--- src/rtl/pc_fetch_ctrl.sv ---
// pc_fetch_ctrl: program counter and fetch sequencer for the IF stage.
// Holds the word-addressed PC, picks the next PC from the redirect/stall
// inputs, and gates fetches with the debug run/step/halt sequencer.
module pc_fetch_ctrl #(
  parameter int unsigned              DATA_WIDTH = 32,
  parameter int unsigned              IMEM_DEPTH = 256,
  parameter logic [DATA_WIDTH-1:0]    HALT_INSTR = 32'hFFFF_FFFF
) (
  input  logic                  i_clock,
  input  logic                  i_reset,
  input  logic                  i_start,
  input  logic                  i_step,
  input  logic                  i_stall,
  input  logic                  i_branch_taken,
  input  logic [DATA_WIDTH-1:0] i_branch_target,
  input  logic                  i_jump,
  input  logic [DATA_WIDTH-1:0] i_jump_target,
  input  logic [DATA_WIDTH-1:0] i_instr,
  output logic [DATA_WIDTH-1:0] o_pc,
  output logic [DATA_WIDTH-1:0] o_pc_incr,
  output logic                  o_fetch_valid,
  output logic                  o_halted,
  output logic [1:0]            o_state,
  output logic [DATA_WIDTH-1:0] o_cycle_count
);

  typedef enum logic [1:0] {
    ST_IDLE   = 2'd0,
    ST_RUN    = 2'd1,
    ST_STEP   = 2'd2,
    ST_HALTED = 2'd3
  } state_e;

  localparam logic [DATA_WIDTH-1:0] DEPTH_W = DATA_WIDTH'(IMEM_DEPTH);

  state_e                state_q,  state_d;
  logic [DATA_WIDTH-1:0] pc_q,     pc_d;
  logic [DATA_WIDTH-1:0] cycle_q,  cycle_d;
  logic                  halted_q, halted_d;

  logic                  active;
  logic                  in_range;
  logic                  redirect;
  logic                  halt_hit;
  logic [DATA_WIDTH-1:0] pc_incr;
  logic [DATA_WIDTH-1:0] pc_sel;

  // Fetch qualification and next-PC priority (branch > jump > stall > increment)
  always_comb begin
    pc_incr  = pc_q + 1'b1;
    active   = (state_q == ST_RUN) || (state_q == ST_STEP);
    in_range = (pc_q < DEPTH_W);
    redirect = i_branch_taken || i_jump;
    o_fetch_valid = active && !i_stall && in_range;
    halt_hit = o_fetch_valid && (i_instr == HALT_INSTR) && !redirect;
    if (i_branch_taken) begin
      pc_sel = i_branch_target;
    end else if (i_jump) begin
      pc_sel = i_jump_target;
    end else if (i_stall) begin
      pc_sel = pc_q;
    end else begin
      pc_sel = pc_incr;
    end
  end

  // Sequencer next state, PC update and RUN/STEP cycle counter
  always_comb begin
    state_d = state_q;
    pc_d    = pc_q;
    cycle_d = cycle_q;
    if (active && (cycle_q != '1)) begin
      cycle_d = cycle_q + 1'b1;
    end
    unique case (state_q)
      ST_IDLE: begin
        if (i_start) begin
          state_d = ST_RUN;
        end else if (i_step) begin
          state_d = ST_STEP;
        end
      end
      ST_RUN: begin
        if (halt_hit || !in_range) begin
          state_d = ST_HALTED;
        end else begin
          pc_d = pc_sel;
        end
      end
      ST_STEP: begin
        // A stalled step waits in STEP; the first fetch or redirect completes it.
        if (halt_hit || !in_range) begin
          state_d = ST_HALTED;
        end else if (redirect || o_fetch_valid) begin
          pc_d    = pc_sel;
          state_d = ST_IDLE;
        end
      end
      ST_HALTED: begin
        state_d = ST_HALTED;
      end
      default: begin
        state_d = ST_IDLE;
      end
    endcase
    if (i_reset) begin
      state_d = ST_IDLE;
      pc_d    = '0;
      cycle_d = '0;
    end
    halted_d = (state_d == ST_HALTED);
  end

  // State registers
  always_ff @(posedge i_clock) begin
    state_q  <= state_d;
    pc_q     <= pc_d;
    cycle_q  <= cycle_d;
    halted_q <= halted_d;
  end

  assign o_pc          = pc_q;
  assign o_pc_incr     = pc_incr;
  assign o_halted      = halted_q;
  assign o_state       = state_q;
  assign o_cycle_count = cycle_q;

endmodule

--- config.mk ---
export PLATFORM = ihp-sg13g2
export DESIGN_NAME = pc_fetch_ctrl
export DESIGN_NICKNAME = d
export VERILOG_FILES = /design/src/rtl/pc_fetch_ctrl.sv
export SDC_FILE = /design/constraint.sdc
export NUM_CORES = 1
export LEC_CHECK = 0
export ABC_AREA = 1
export BUFFER_PORTS_ARGS = -buffer_cell sg13g2_buf_4
export CAP_MARGIN = 20
export CELL_PAD_IN_SITES_DETAIL_PLACEMENT = 1
export CELL_PAD_IN_SITES_GLOBAL_PLACEMENT = 2
export CORE_UTILIZATION = 29
export DETAILED_ROUTE_END_ITERATION = 16
export GPL_TIMING_DRIVEN = 0
export HOLD_SLACK_MARGIN = 0.12
export PLACE_DENSITY = 0.9
export SYNTH_ARGS = -nofsm -noshare
export SYNTH_HDL_FRONTEND = slang
export SYNTH_SLANG_ARGS = --single-unit
--- constraint.sdc ---
create_clock -name i_clock -period 3.1 [get_ports i_clock]
set_clock_uncertainty 0.15 [all_clocks]
set_input_delay 0.62 -clock i_clock [delete_from_list [all_inputs] [get_ports i_clock]]
set_output_delay 0.62 -clock i_clock [all_outputs]
set_load 0.03 [all_outputs]
==> results.toml, run 1 <==
[clock_network]
cts_hold_buf = 0
cts_sinks = 67
clk-insertion-delay-late_ns = 0.30
cts_buffers = 17
clk_pin_slew_ns = 0.03
cts_buffer_depth = 2
clock-root-buffer = "buf_8"
cts_tree = "done"
htreeDepth = 4

[detailed_routing]
wl_metal3_mm = 12.7
firstDrtPassIters = 5
wl_metal4_mm = 1.12
ant_nets = 0
drt_iter0_drc = 345
drc = 0
viasPerCell = 5.51
metal2Wirelength_mm = 15.2
vias = 5310
finalWirelength_mm = 29.0
post_drt_wl_per_cell_um = 30.0

[logic_synthesis]
netlist_instances = 569
syn_area_sq_um = 7630
synth_top_flop_cell = "dfrbpq_1"
ys.warnings.count = 1
synth_seq_cells = 67
synth_top_area_share = 0.430
synthDistinctLibCells = 31
synth.largest_area_cell = "dfrbpq_1"
seq_area_frac_synth = 0.430
postSynthAreaPerCell_sq_um = 13.4
synthMostInstantiatedCell = "a21oi_1"
synth_top_cells_by_count = "87 x a21oi_1, 84 x inv_1, 67 x dfrbpq_1, 52 x nor2_1, 51 x nand2_1"
synth_area_leaders = "dfrbpq_1 43%, a21oi_1 10%, inv_1 6.0%"

[critical_path]
cp_num_buf_inv = 5
cp_max_fo = 3
critPathArrivalTime_ns = 2.44
end_kind = "primary output"
worstSetupPathType = "flop to primary output"
path_common_cell = "nor3_2"
max_stage_delay_ns = 0.21
critical_path.cell_chain = "inv_2 > nor3_2 > nand4_1 > nor3_2 > nand4_1 > nor3_2 > nand4_1 > buf_2 > nor3_2 > nand4_1 > nor3_2 > buf_2 > buf_1 > nand3_1 > nand2_2 > buf_8"
cp.required_ns = 2.33
startpoint_type = "flop"
cp_slowest_cell = "nand4_1"
path_delay_family = "simple AND/OR/NAND/NOR gates"

[floorplan]
core_area_sq_um = 25700
io_pins = 203
start_util = 0.297
taps = 0
dieArea_sq_um = 38900
die_x_um = 197
fp-row-count = 42
die_h_um = 197

[global_routing]
grt_max_degree = 17
metal3_usage = 0.155
grtUsageTotal = 0.100
busiest_layer = "Metal2"
grt_overflow = 0
grt_pass1_vias = 5712
antenna_found_initial = 0
grt_pass1_wl_mm = 43.2
grtUsagemetal2 = 0.251
use_metal4 = 0.00627

[placed_design]
place_congestion = 0.597
hpwl_mm = 23.0
portBuffers = 199

[timing]
maxSlewViolCount = 0
rsz0062_at_grt = "true"
hold_viol = 0
maxSlewHeadroom = 0.885
setup_viol = 6
fin_crit_sh = 1.04
fin_crit_ns = 3.21
fmax_mhz = 311
tightest_slew_ns = 0.289
fanout_violations = 1
hold_ws_ns = 0.156
layout_setup_ws_ns = -0.114

[cells_and_area]
final_layout_size_suffix_gt1_frac = 0.278
n_fill_cell = 1870
fin_util = 0.497
area_delta_synth_final_pct = 67.1
antennaDiodeCount = 0
nNetsFinal = 1056

[power]
power_density_nw_per_um2 = 379
total_power_w = 0.00483
p_leak_nw = 804
ir_worst_vdd_mv = 6.00

[worst_hold_path]
min_path_type = "flop to flop"

[status]
status = "finished, violations left"
violations = "max-fanout violations, negative setup slack"

[flow_run]
max-cap-violations = 0
==> path summary, 6_finish.rpt <==
| kind | startpoint | to | slack (ns) | cells after the start |
|---|---|---|---|---|
| worst max-delay path | o_pc[2]$_SDFFE_PP0P_ | o_pc_incr[30] | -0.11 | 16 |
| worst min-delay path | o_cycle_count[24]$_SDFFE_PP0P_ | o_cycle_count[24]$_SDFFE_PP0P_ | 0.16 | 2 |
| worst max register to register | o_pc[2]$_SDFFE_PP0P_ | o_pc[31]$_SDFFE_PP0P_ | 0.03 | 27 |
| worst min register to register | o_cycle_count[24]$_SDFFE_PP0P_ | o_cycle_count[24]$_SDFFE_PP0P_ | 0.16 | 2 |
==> tightest hold or removal path, stage by stage, from the launching register on <==
cell      delay, ns
dfrbpq_1       0.19
a21oi_1        0.05
nor3_1         0.03
==> per-layer routing <==
metal | share of wire | vias up
Metal5 | 0 | -
Metal4 | 0.039 | 0
Metal3 | 0.44 | 147
Metal2 | 0.52 | 2477
Metal1 | - | 2686
==> state kept, by name, indices dropped and copies added, names as in the netlist <==
name	cells
o_pc	32
o_state	2
o_halted	1
o_cycle_count	32
==> per-stage QoR <==
stage | std cells | cell area, sq um | worst slack (ns) | TNS, ns
finish | 964 | 12800 | -0.114 | -0.401
global route | 964 | 12800 | -0.303 | -2.11
CTS | 957 | 12600 | -0.165 | -1.16
detailed placement | 859 | 11200 | -0.645 | -5.71
global placement | 834 | 11000 | -0.531 | -3.74
floorplan | 635 | 8110 | 0.00765 | 0
==> power by group <==
group	internal [W]	total [W]	switching (W)
registers	0.00149	0.00168	0.000193
clock network	0.000784	0.00112	0.000337
logic	0.000847	0.00202	0.00118
total	0.00312	0.00483	0.00171
==> kinds of logic (layout without fill, tap and decap cells) <==
family / after synthesis / after routing / synth area share
AOI/OAI and AO/OA: 153 / 153 / 0.193
xor gates and xnor gates: 18 / 18 / 0.0342
buffers and inverters: 115 / 444 / 0.0979
DFF: 67 / 67 / 0.430
other: 1 / 67 / 0.000951
and+or+nand+nor: 215 / 215 / 0.243
==> final cells by class <==
type,instances,area [sq um],area share
sequential,67,3290,0.258
clock inverter,13,70.8,0.00555
clock buffer,17,749,0.0588
buffer,28,269,0.0211
inverter,87,486,0.0381
multi-input combinational,386,3690,0.289
timing repair buffer,299,3720,0.292
tie,67,486,0.0381
==> layout by cell type (no fill, tap or decap), types with 12 or more instances in the layout <==
cell and instances:
dfrbpq_1 63, buf_16 16, inv_1 95, nand3_1 12
nor2b_1 12, nand2_1 42, nor2_1 49, buf_8 13
o21ai_1 45, a221oi_1 12, nand4_1 16, a21oi_1 83
buf_4 192, xnor2_1 16, nor3_1 35, tiehi 67
buf_1 113
==> what timing repair did <==
item / CTS / global route
setup endpoints to repair: 23 / 24
resized for setup: 23 / 23
pin swaps: 18 / 20
setup buffers: 71 / 26
Power figures use the tool's default switching activity.
==> run 2, diff against run 1 <==
- CTS_BUF_LIST: not set -> sg13g2_buf_4 sg13g2_buf_8
==> run 2 against run 1 <==
- global-route usage is essentially flat
- clock power decreased by 39%
- power fell by 9.0%
- via count is 0.89% lower
- hold slack hardly changed
- clock-buffer cell count did not move
- the run still ends with max-fanout violations, negative setup slack unresolved
- sequential share of layout area is 0.81 points higher
- routed wire length barely moved
- highest routed layer is now Metal5
- maximum frequency increased by 1.0%
- register-to-register slack gained 0.04 ns
- worst setup slack improved by 0.032 ns
- critical path depth unchanged
==> results.toml, run 2 (synthesized netlist as in run 1, its figures left out) <==
[floorplan]
die_x_um = 197
io_pins = 203
start_util = 0.297
fp-row-count = 42
die_h_um = 197
taps = 0
dieArea_sq_um = 38900
core_area_sq_um = 25700

[power]
power_density_nw_per_um2 = 356
ir_worst_vdd_mv = 3.47
p_leak_nw = 816

[global_routing]
grt_overflow = 0
grt_max_degree = 17
grtUsageTotal = 0.100
antenna_found_initial = 0
grt_pass1_wl_mm = 43.1
grt_pass1_vias = 5712

[detailed_routing]
viasPerCell = 5.48
post_drt_wl_per_cell_um = 30.2
drc = 0
vias = 5263
metal2Wirelength_mm = 15.2
finalWirelength_mm = 29.0
drt_iter0_drc = 403
ant_nets = 0
firstDrtPassIters = 4
wl_metal3_mm = 12.7
top_layer = "Metal5"
wl_metal4_mm = 1.07

[critical_path]
critical_path.cell_chain = "inv_2 > nor3_2 > nand4_1 > nor3_2 > nand4_1 > nor3_2 > nand4_1 > buf_2 > nor3_2 > nand4_1 > nor3_2 > buf_2 > buf_1 > nand3_1 > nand2_2 > buf_8"
cp.required_ns = 2.33
critPathArrivalTime_ns = 2.41
r2r-end = "o_pc[31]$_SDFFE_PP0P_"
startpoint_type = "flop"
cp_slowest_cell = "nand4_1"
max_stage_delay_ns = 0.21
path_common_cell = "nor3_2"
end_kind = "primary output"
cp_max_fo = 3
critPathCapture = "o_pc_incr[30]"
worstSetupPathType = "flop to primary output"
r2r_slack_ns = 0.07
crit_start = "o_pc[2]$_SDFFE_PP0P_"
reg2reg_depth = 26
reg2reg_from = "o_pc[2]$_SDFFE_PP0P_"

[cells_and_area]
final_common_cell = "buf_4"
nNetsFinal = 1053
area_delta_synth_final_pct = 62.0
antennaDiodeCount = 0
fin_util = 0.481
final_layout_size_suffix_gt1_frac = 0.278
layout_common_cells = "192 x buf_4, 110 x buf_1, 95 x inv_1, 83 x a21oi_1, 67 x tiehi"
final_area_sq_um = 12400
final_cells = 961

[status]
violations = "max-fanout violations, negative setup slack"
status = "finished, violations left"

[worst_hold_path]
min_path_type = "flop to flop"
hold_depth = 2

[clock_network]
cts_sinks = 67
cts_hold_buf = 0
cts_buffer_depth = 2
clk_pin_slew_ns = 0.03
cts_tree = "done"
clock-root-buffer = "buf_8"
htreeDepth = 4
clk-insertion-delay-late_ns = 0.23
cts_buffers = 17

[timing]
fin_setup_tns_ns = -0.105
rsz0062_at_grt = "true"
tightest_slew_ns = 0.274
maxSlewHeadroom = 0.891
setup_viol = 2
hold_viol = 0
layout_setup_ws_ns = -0.0820
fmax_mhz = 314
fin_crit_sh = 1.03
fanout_violations = 1
fin_crit_ns = 3.18
maxSlewViolCount = 0

[placed_design]
portBuffers = 199
place_inst = 859
pre_cts_slack_ns = -0.645
hpwl_mm = 23.0
place_congestion = 0.597
postPlaceCellArea_sq_um = 11200

[flow_run]
max-cap-violations = 0
run 2: cell types whose count changed in the layout (fill, tap and decap cells not counted):
cell,before,now
buf_16,16,0
buf_8,13,28
buf_1,113,110
buf_2,9,10
nand2_1,42,43
nand2_2,10,9
run 2: final cells by class:
type	instances	area [sq um]
clock inverters	13	70.8
repair buffers	296	3680
flip-flops and latches	67	3290
multi-input cells	386	3680
plain buffers	28	269
tie cells	67	486
clock buffers	17	401
inverters	87	486
fillers	1904	13300
run 2: per-layer routing:
| metal | global-route usage | vias to the layer above |
|---|---|---|
| Metal1 | - | 2674 |
| Metal2 | 0.249 | 2453 |
| Metal3 | 0.156 | 134 |
| Metal4 | 0.00536 | 2 |
| Metal5 | 0 | - |
run 2: critical path, delay by kind of cell (launching register included):
kind                   cells  cell delay, ns
buffers and inverters      5            0.44
AND/OR/NAND/NOR           11            1.54
flip-flops                 1            0.19
run 2: metrics by stage:
stage,hold WS (ns),total power [W]
2_1_floorplan,0.214,0.00261
4_1_cts,0.155,0.00433
6_report,0.156,0.00440
3_3_place_gp,0.143,0.00346
3_5_place_dp,0.147,0.00356
5_1_grt,0.173,0.00462
run 2: what timing repair did:
action | in CTS | in global routing
setup buffers | 68 | 25
cloned | 0 | 0
pin swaps | 16 | 23
endpoints found under the setup margin | 22 | 23
gates resized for setup | 20 | 23
hold endpoints to repair | 0 | 0
run 2: how the worst min path moves through the flow:
| stage | from | slack (ns) | to |
|---|---|---|---|
| finish | o_cycle_count[24]$_SDFFE_PP0P_ | 0.16 | o_cycle_count[24]$_SDFFE_PP0P_ |
| global route | o_cycle_count[24]$_SDFFE_PP0P_ | 0.17 | o_cycle_count[24]$_SDFFE_PP0P_ |
| CTS | o_cycle_count[24]$_SDFFE_PP0P_ | 0.16 | o_cycle_count[24]$_SDFFE_PP0P_ |
| detailed placement | o_cycle_count[24]$_SDFFE_PP0P_ | 0.15 | o_cycle_count[24]$_SDFFE_PP0P_ |
| global placement | o_cycle_count[24]$_SDFFE_PP0P_ | 0.14 | o_cycle_count[24]$_SDFFE_PP0P_ |
| floorplan | o_cycle_count[24]$_SDFFE_PP0P_ | 0.21 | o_cycle_count[24]$_SDFFE_PP0P_ |
run 2: power breakdown:
part,switching [W],internal [W]
Combinational,0.00118,0.000845
Clock,0.000276,0.000411
Sequential,0.000195,0.00149
Total,0.00165,0.00275
==> run 3, diff against run 2 <==
- CELL_PAD_IN_SITES_DETAIL_PLACEMENT: 1 -> not set
- CELL_PAD_IN_SITES_GLOBAL_PLACEMENT: 2 -> not set
- CORE_UTILIZATION: 29 -> 45
- PLACE_DENSITY: 0.9 -> 0.82
==> run 3 against run 2 <==
- the flow still finishes with violations (max-fanout violations, negative setup slack)
- maximum frequency down 0.18%
- hold slack worse by 0.0022 ns
- die area down 30%
- combinational power down 3%
- clock power down 2%
- worst setup slack worse by 0.0057 ns
- non-clock buffer count down 12
- power down 1.9%
- critical path type unchanged
- critical endpoint unchanged
==> results.toml, run 3 (synthesized netlist as in run 1, its figures left out) <==
[detailed_routing]
ant_nets = 0
drc = 0
finalWirelength_mm = 24.8
post_drt_wl_per_cell_um = 26.2
drt_iter0_drc = 457
viasPerCell = 5.64
firstDrtPassIters = 4
vias = 5353

[worst_hold_path]
hold_depth = 2
min_path_type = "flop to flop"
min_from = "o_cycle_count[24]$_SDFFE_PP0P_"

[timing]
fanout_violations = 1
setup_viol = 7
fin_crit_ns = 3.19
fmax_mhz = 314
hold_viol = 0
hold_ws_ns = 0.154
tightest_slew_ns = 0.241
maxSlewHeadroom = 0.904
layout_setup_ws_ns = -0.0877
maxSlewViolCount = 0
rsz0062_at_grt = "true"
fin_crit_sh = 1.03

[power]
power_switching_w = 0.00159
seqPwrFrac = 0.388
ir_worst_vdd_mv = 7.95
clkPwrFrac = 0.157
p_comb_frac = 0.455
p_sw_frac = 0.368
p_leak_nw = 380
total_power_w = 0.00431
p_int_w = 0.00273
power_density_nw_per_um2 = 353

[global_routing]
grt_overflow = 0
grt_max_degree = 17
grtUsageTotal = 0.124
grt_pass1_wl_mm = 37.4
grt_pass1_vias = 5240
antenna_found_initial = 0

[floorplan]
io_pins = 203
start_util = 0.458
dieArea_sq_um = 27300
core_area_sq_um = 16700
fp-row-count = 34
taps = 0
die_x_um = 165
die_h_um = 165

[critical_path]
path_common_cell = "nor3_2"
path_delay_family = "simple AND/OR/NAND/NOR gates"
end_kind = "primary output"
max_stage_delay_ns = 0.21
critPathArrivalTime_ns = 2.42
reg2reg_depth = 29
worstSetupPathDepth = 17
cp_num_buf_inv = 5
reg2reg_from = "o_pc[2]$_SDFFE_PP0P_"
startpoint_type = "flop"
cp_max_fo = 4
worstSetupPathType = "flop to primary output"
crit_start = "o_pc[2]$_SDFFE_PP0P_"
cp.required_ns = 2.33
critical_path.cell_chain = "inv_4 > nor3_2 > nand4_1 > nor3_2 > nand4_1 > nor3_2 > nand4_1 > buf_2 > nor3_2 > nand4_1 > buf_1 > nor3_2 > buf_2 > nand2_2 > nand2_2 > nand2_2 > buf_8"
cp_slowest_cell = "dfrbpq_2"

[cells_and_area]
final_area_sq_um = 12200
final_layout_size_suffix_gt1_frac = 0.276
layout_common_cells = "195 x buf_4, 99 x buf_1, 95 x inv_1, 84 x a21oi_1, 67 x tiehi"
final_common_cell = "buf_4"
multiInputGateArea_sq_um = 3670
nNetsFinal = 1041
n_fill_cell = 760
antennaDiodeCount = 0
register_area_sq_um = 3290
area_delta_synth_final_pct = 60.3

[clock_network]
cts_buffer_depth = 2
clk-insertion-delay-late_ns = 0.33
cts_sinks = 67
cts_tree = "done"
cts_hold_buf = 0
cts_buffers = 17
clk_pin_slew_ns = 0.03
htreeDepth = 4
clock-root-buffer = "buf_4"

[placed_design]
place_congestion = 0.602
portBuffers = 199
postPlaceCellArea_sq_um = 11200
hpwl_mm = 19.7

[status]
violations = "max-fanout violations, negative setup slack"
status = "finished, violations left"

[flow_run]
max-cap-violations = 0
==> run 3: cell types whose count changed in the layout (fill, tap and decap cells not counted) <==
cell     delta
buf_1      -11
buf_4       +3
buf_8       -3
nor2_1      +2
nor2_2      -2
a21oi_1     +1
a21oi_2     -1
and2_1      +1
and2_2      -1
buf_2       -1
==> run 3: power groups by stage <==
stage	sequential (W)	clock, W	combinational (W)
global route	0.00170	0.000725	0.00210
detailed placement	0.00168	0	0.00181
CTS	0.00167	0.000682	0.00191
finish	0.00167	0.000676	0.00196
floorplan	0.00182	0	0.000785
global placement	0.00167	0	0.00173
==> run 3: path summary, 6_finish.rpt <==
path,to,slack [ns]
setup reg to reg,o_pc[25]$_SDFFE_PP0P_,-0.01
setup / recovery,o_pc_incr[30],-0.09
hold / removal,o_cycle_count[24]$_SDFFE_PP0P_,0.15
hold reg to reg,o_cycle_count[24]$_SDFFE_PP0P_,0.15
==> run 3: cell type report <==
| cell class | instances | area share |
|---|---|---|
| multi-input combinational | 386 | 0.300 |
| clock buffer | 17 | 0.0320 |
| timing repair buffer | 284 | 0.292 |
| clock inverter | 13 | 0.00578 |
| tie | 67 | 0.0397 |
| inverter | 87 | 0.0397 |
| buffer | 28 | 0.0219 |
| sequential | 67 | 0.269 |
==> run 3: layer usage <==
metal	GRT usage	wire, um	vias up
Metal4	0.00590	1800	2
Metal1	-	-	2653
Metal2	0.333	12900	2418
Metal3	0.176	10100	280
Metal5	0	12	-
==> run 3: worst min-delay path, stage by stage (launching register included) <==
cell,delay [ns]
dfrbpq_1,0.19
a21oi_1,0.05
nor3_1,0.03
==> run 3: through the flow <==
step                TNS, ns  worst slack, ns  instances   util
floorplan                 0          0.00765        635      -
global placement      -2.84           -0.428        834  0.660
detailed placement    -3.70           -0.505        859  0.671
CTS                  -0.823           -0.134        945  0.730
global route          -2.17           -0.299        949  0.735
finish               -0.342          -0.0877        949  0.735
==> run 3: what timing repair did <==
item,CTS,global route
endpoints found under the setup margin,20,17
resized for setup,22,12
pin swaps,20,12
setup buffers,61,15
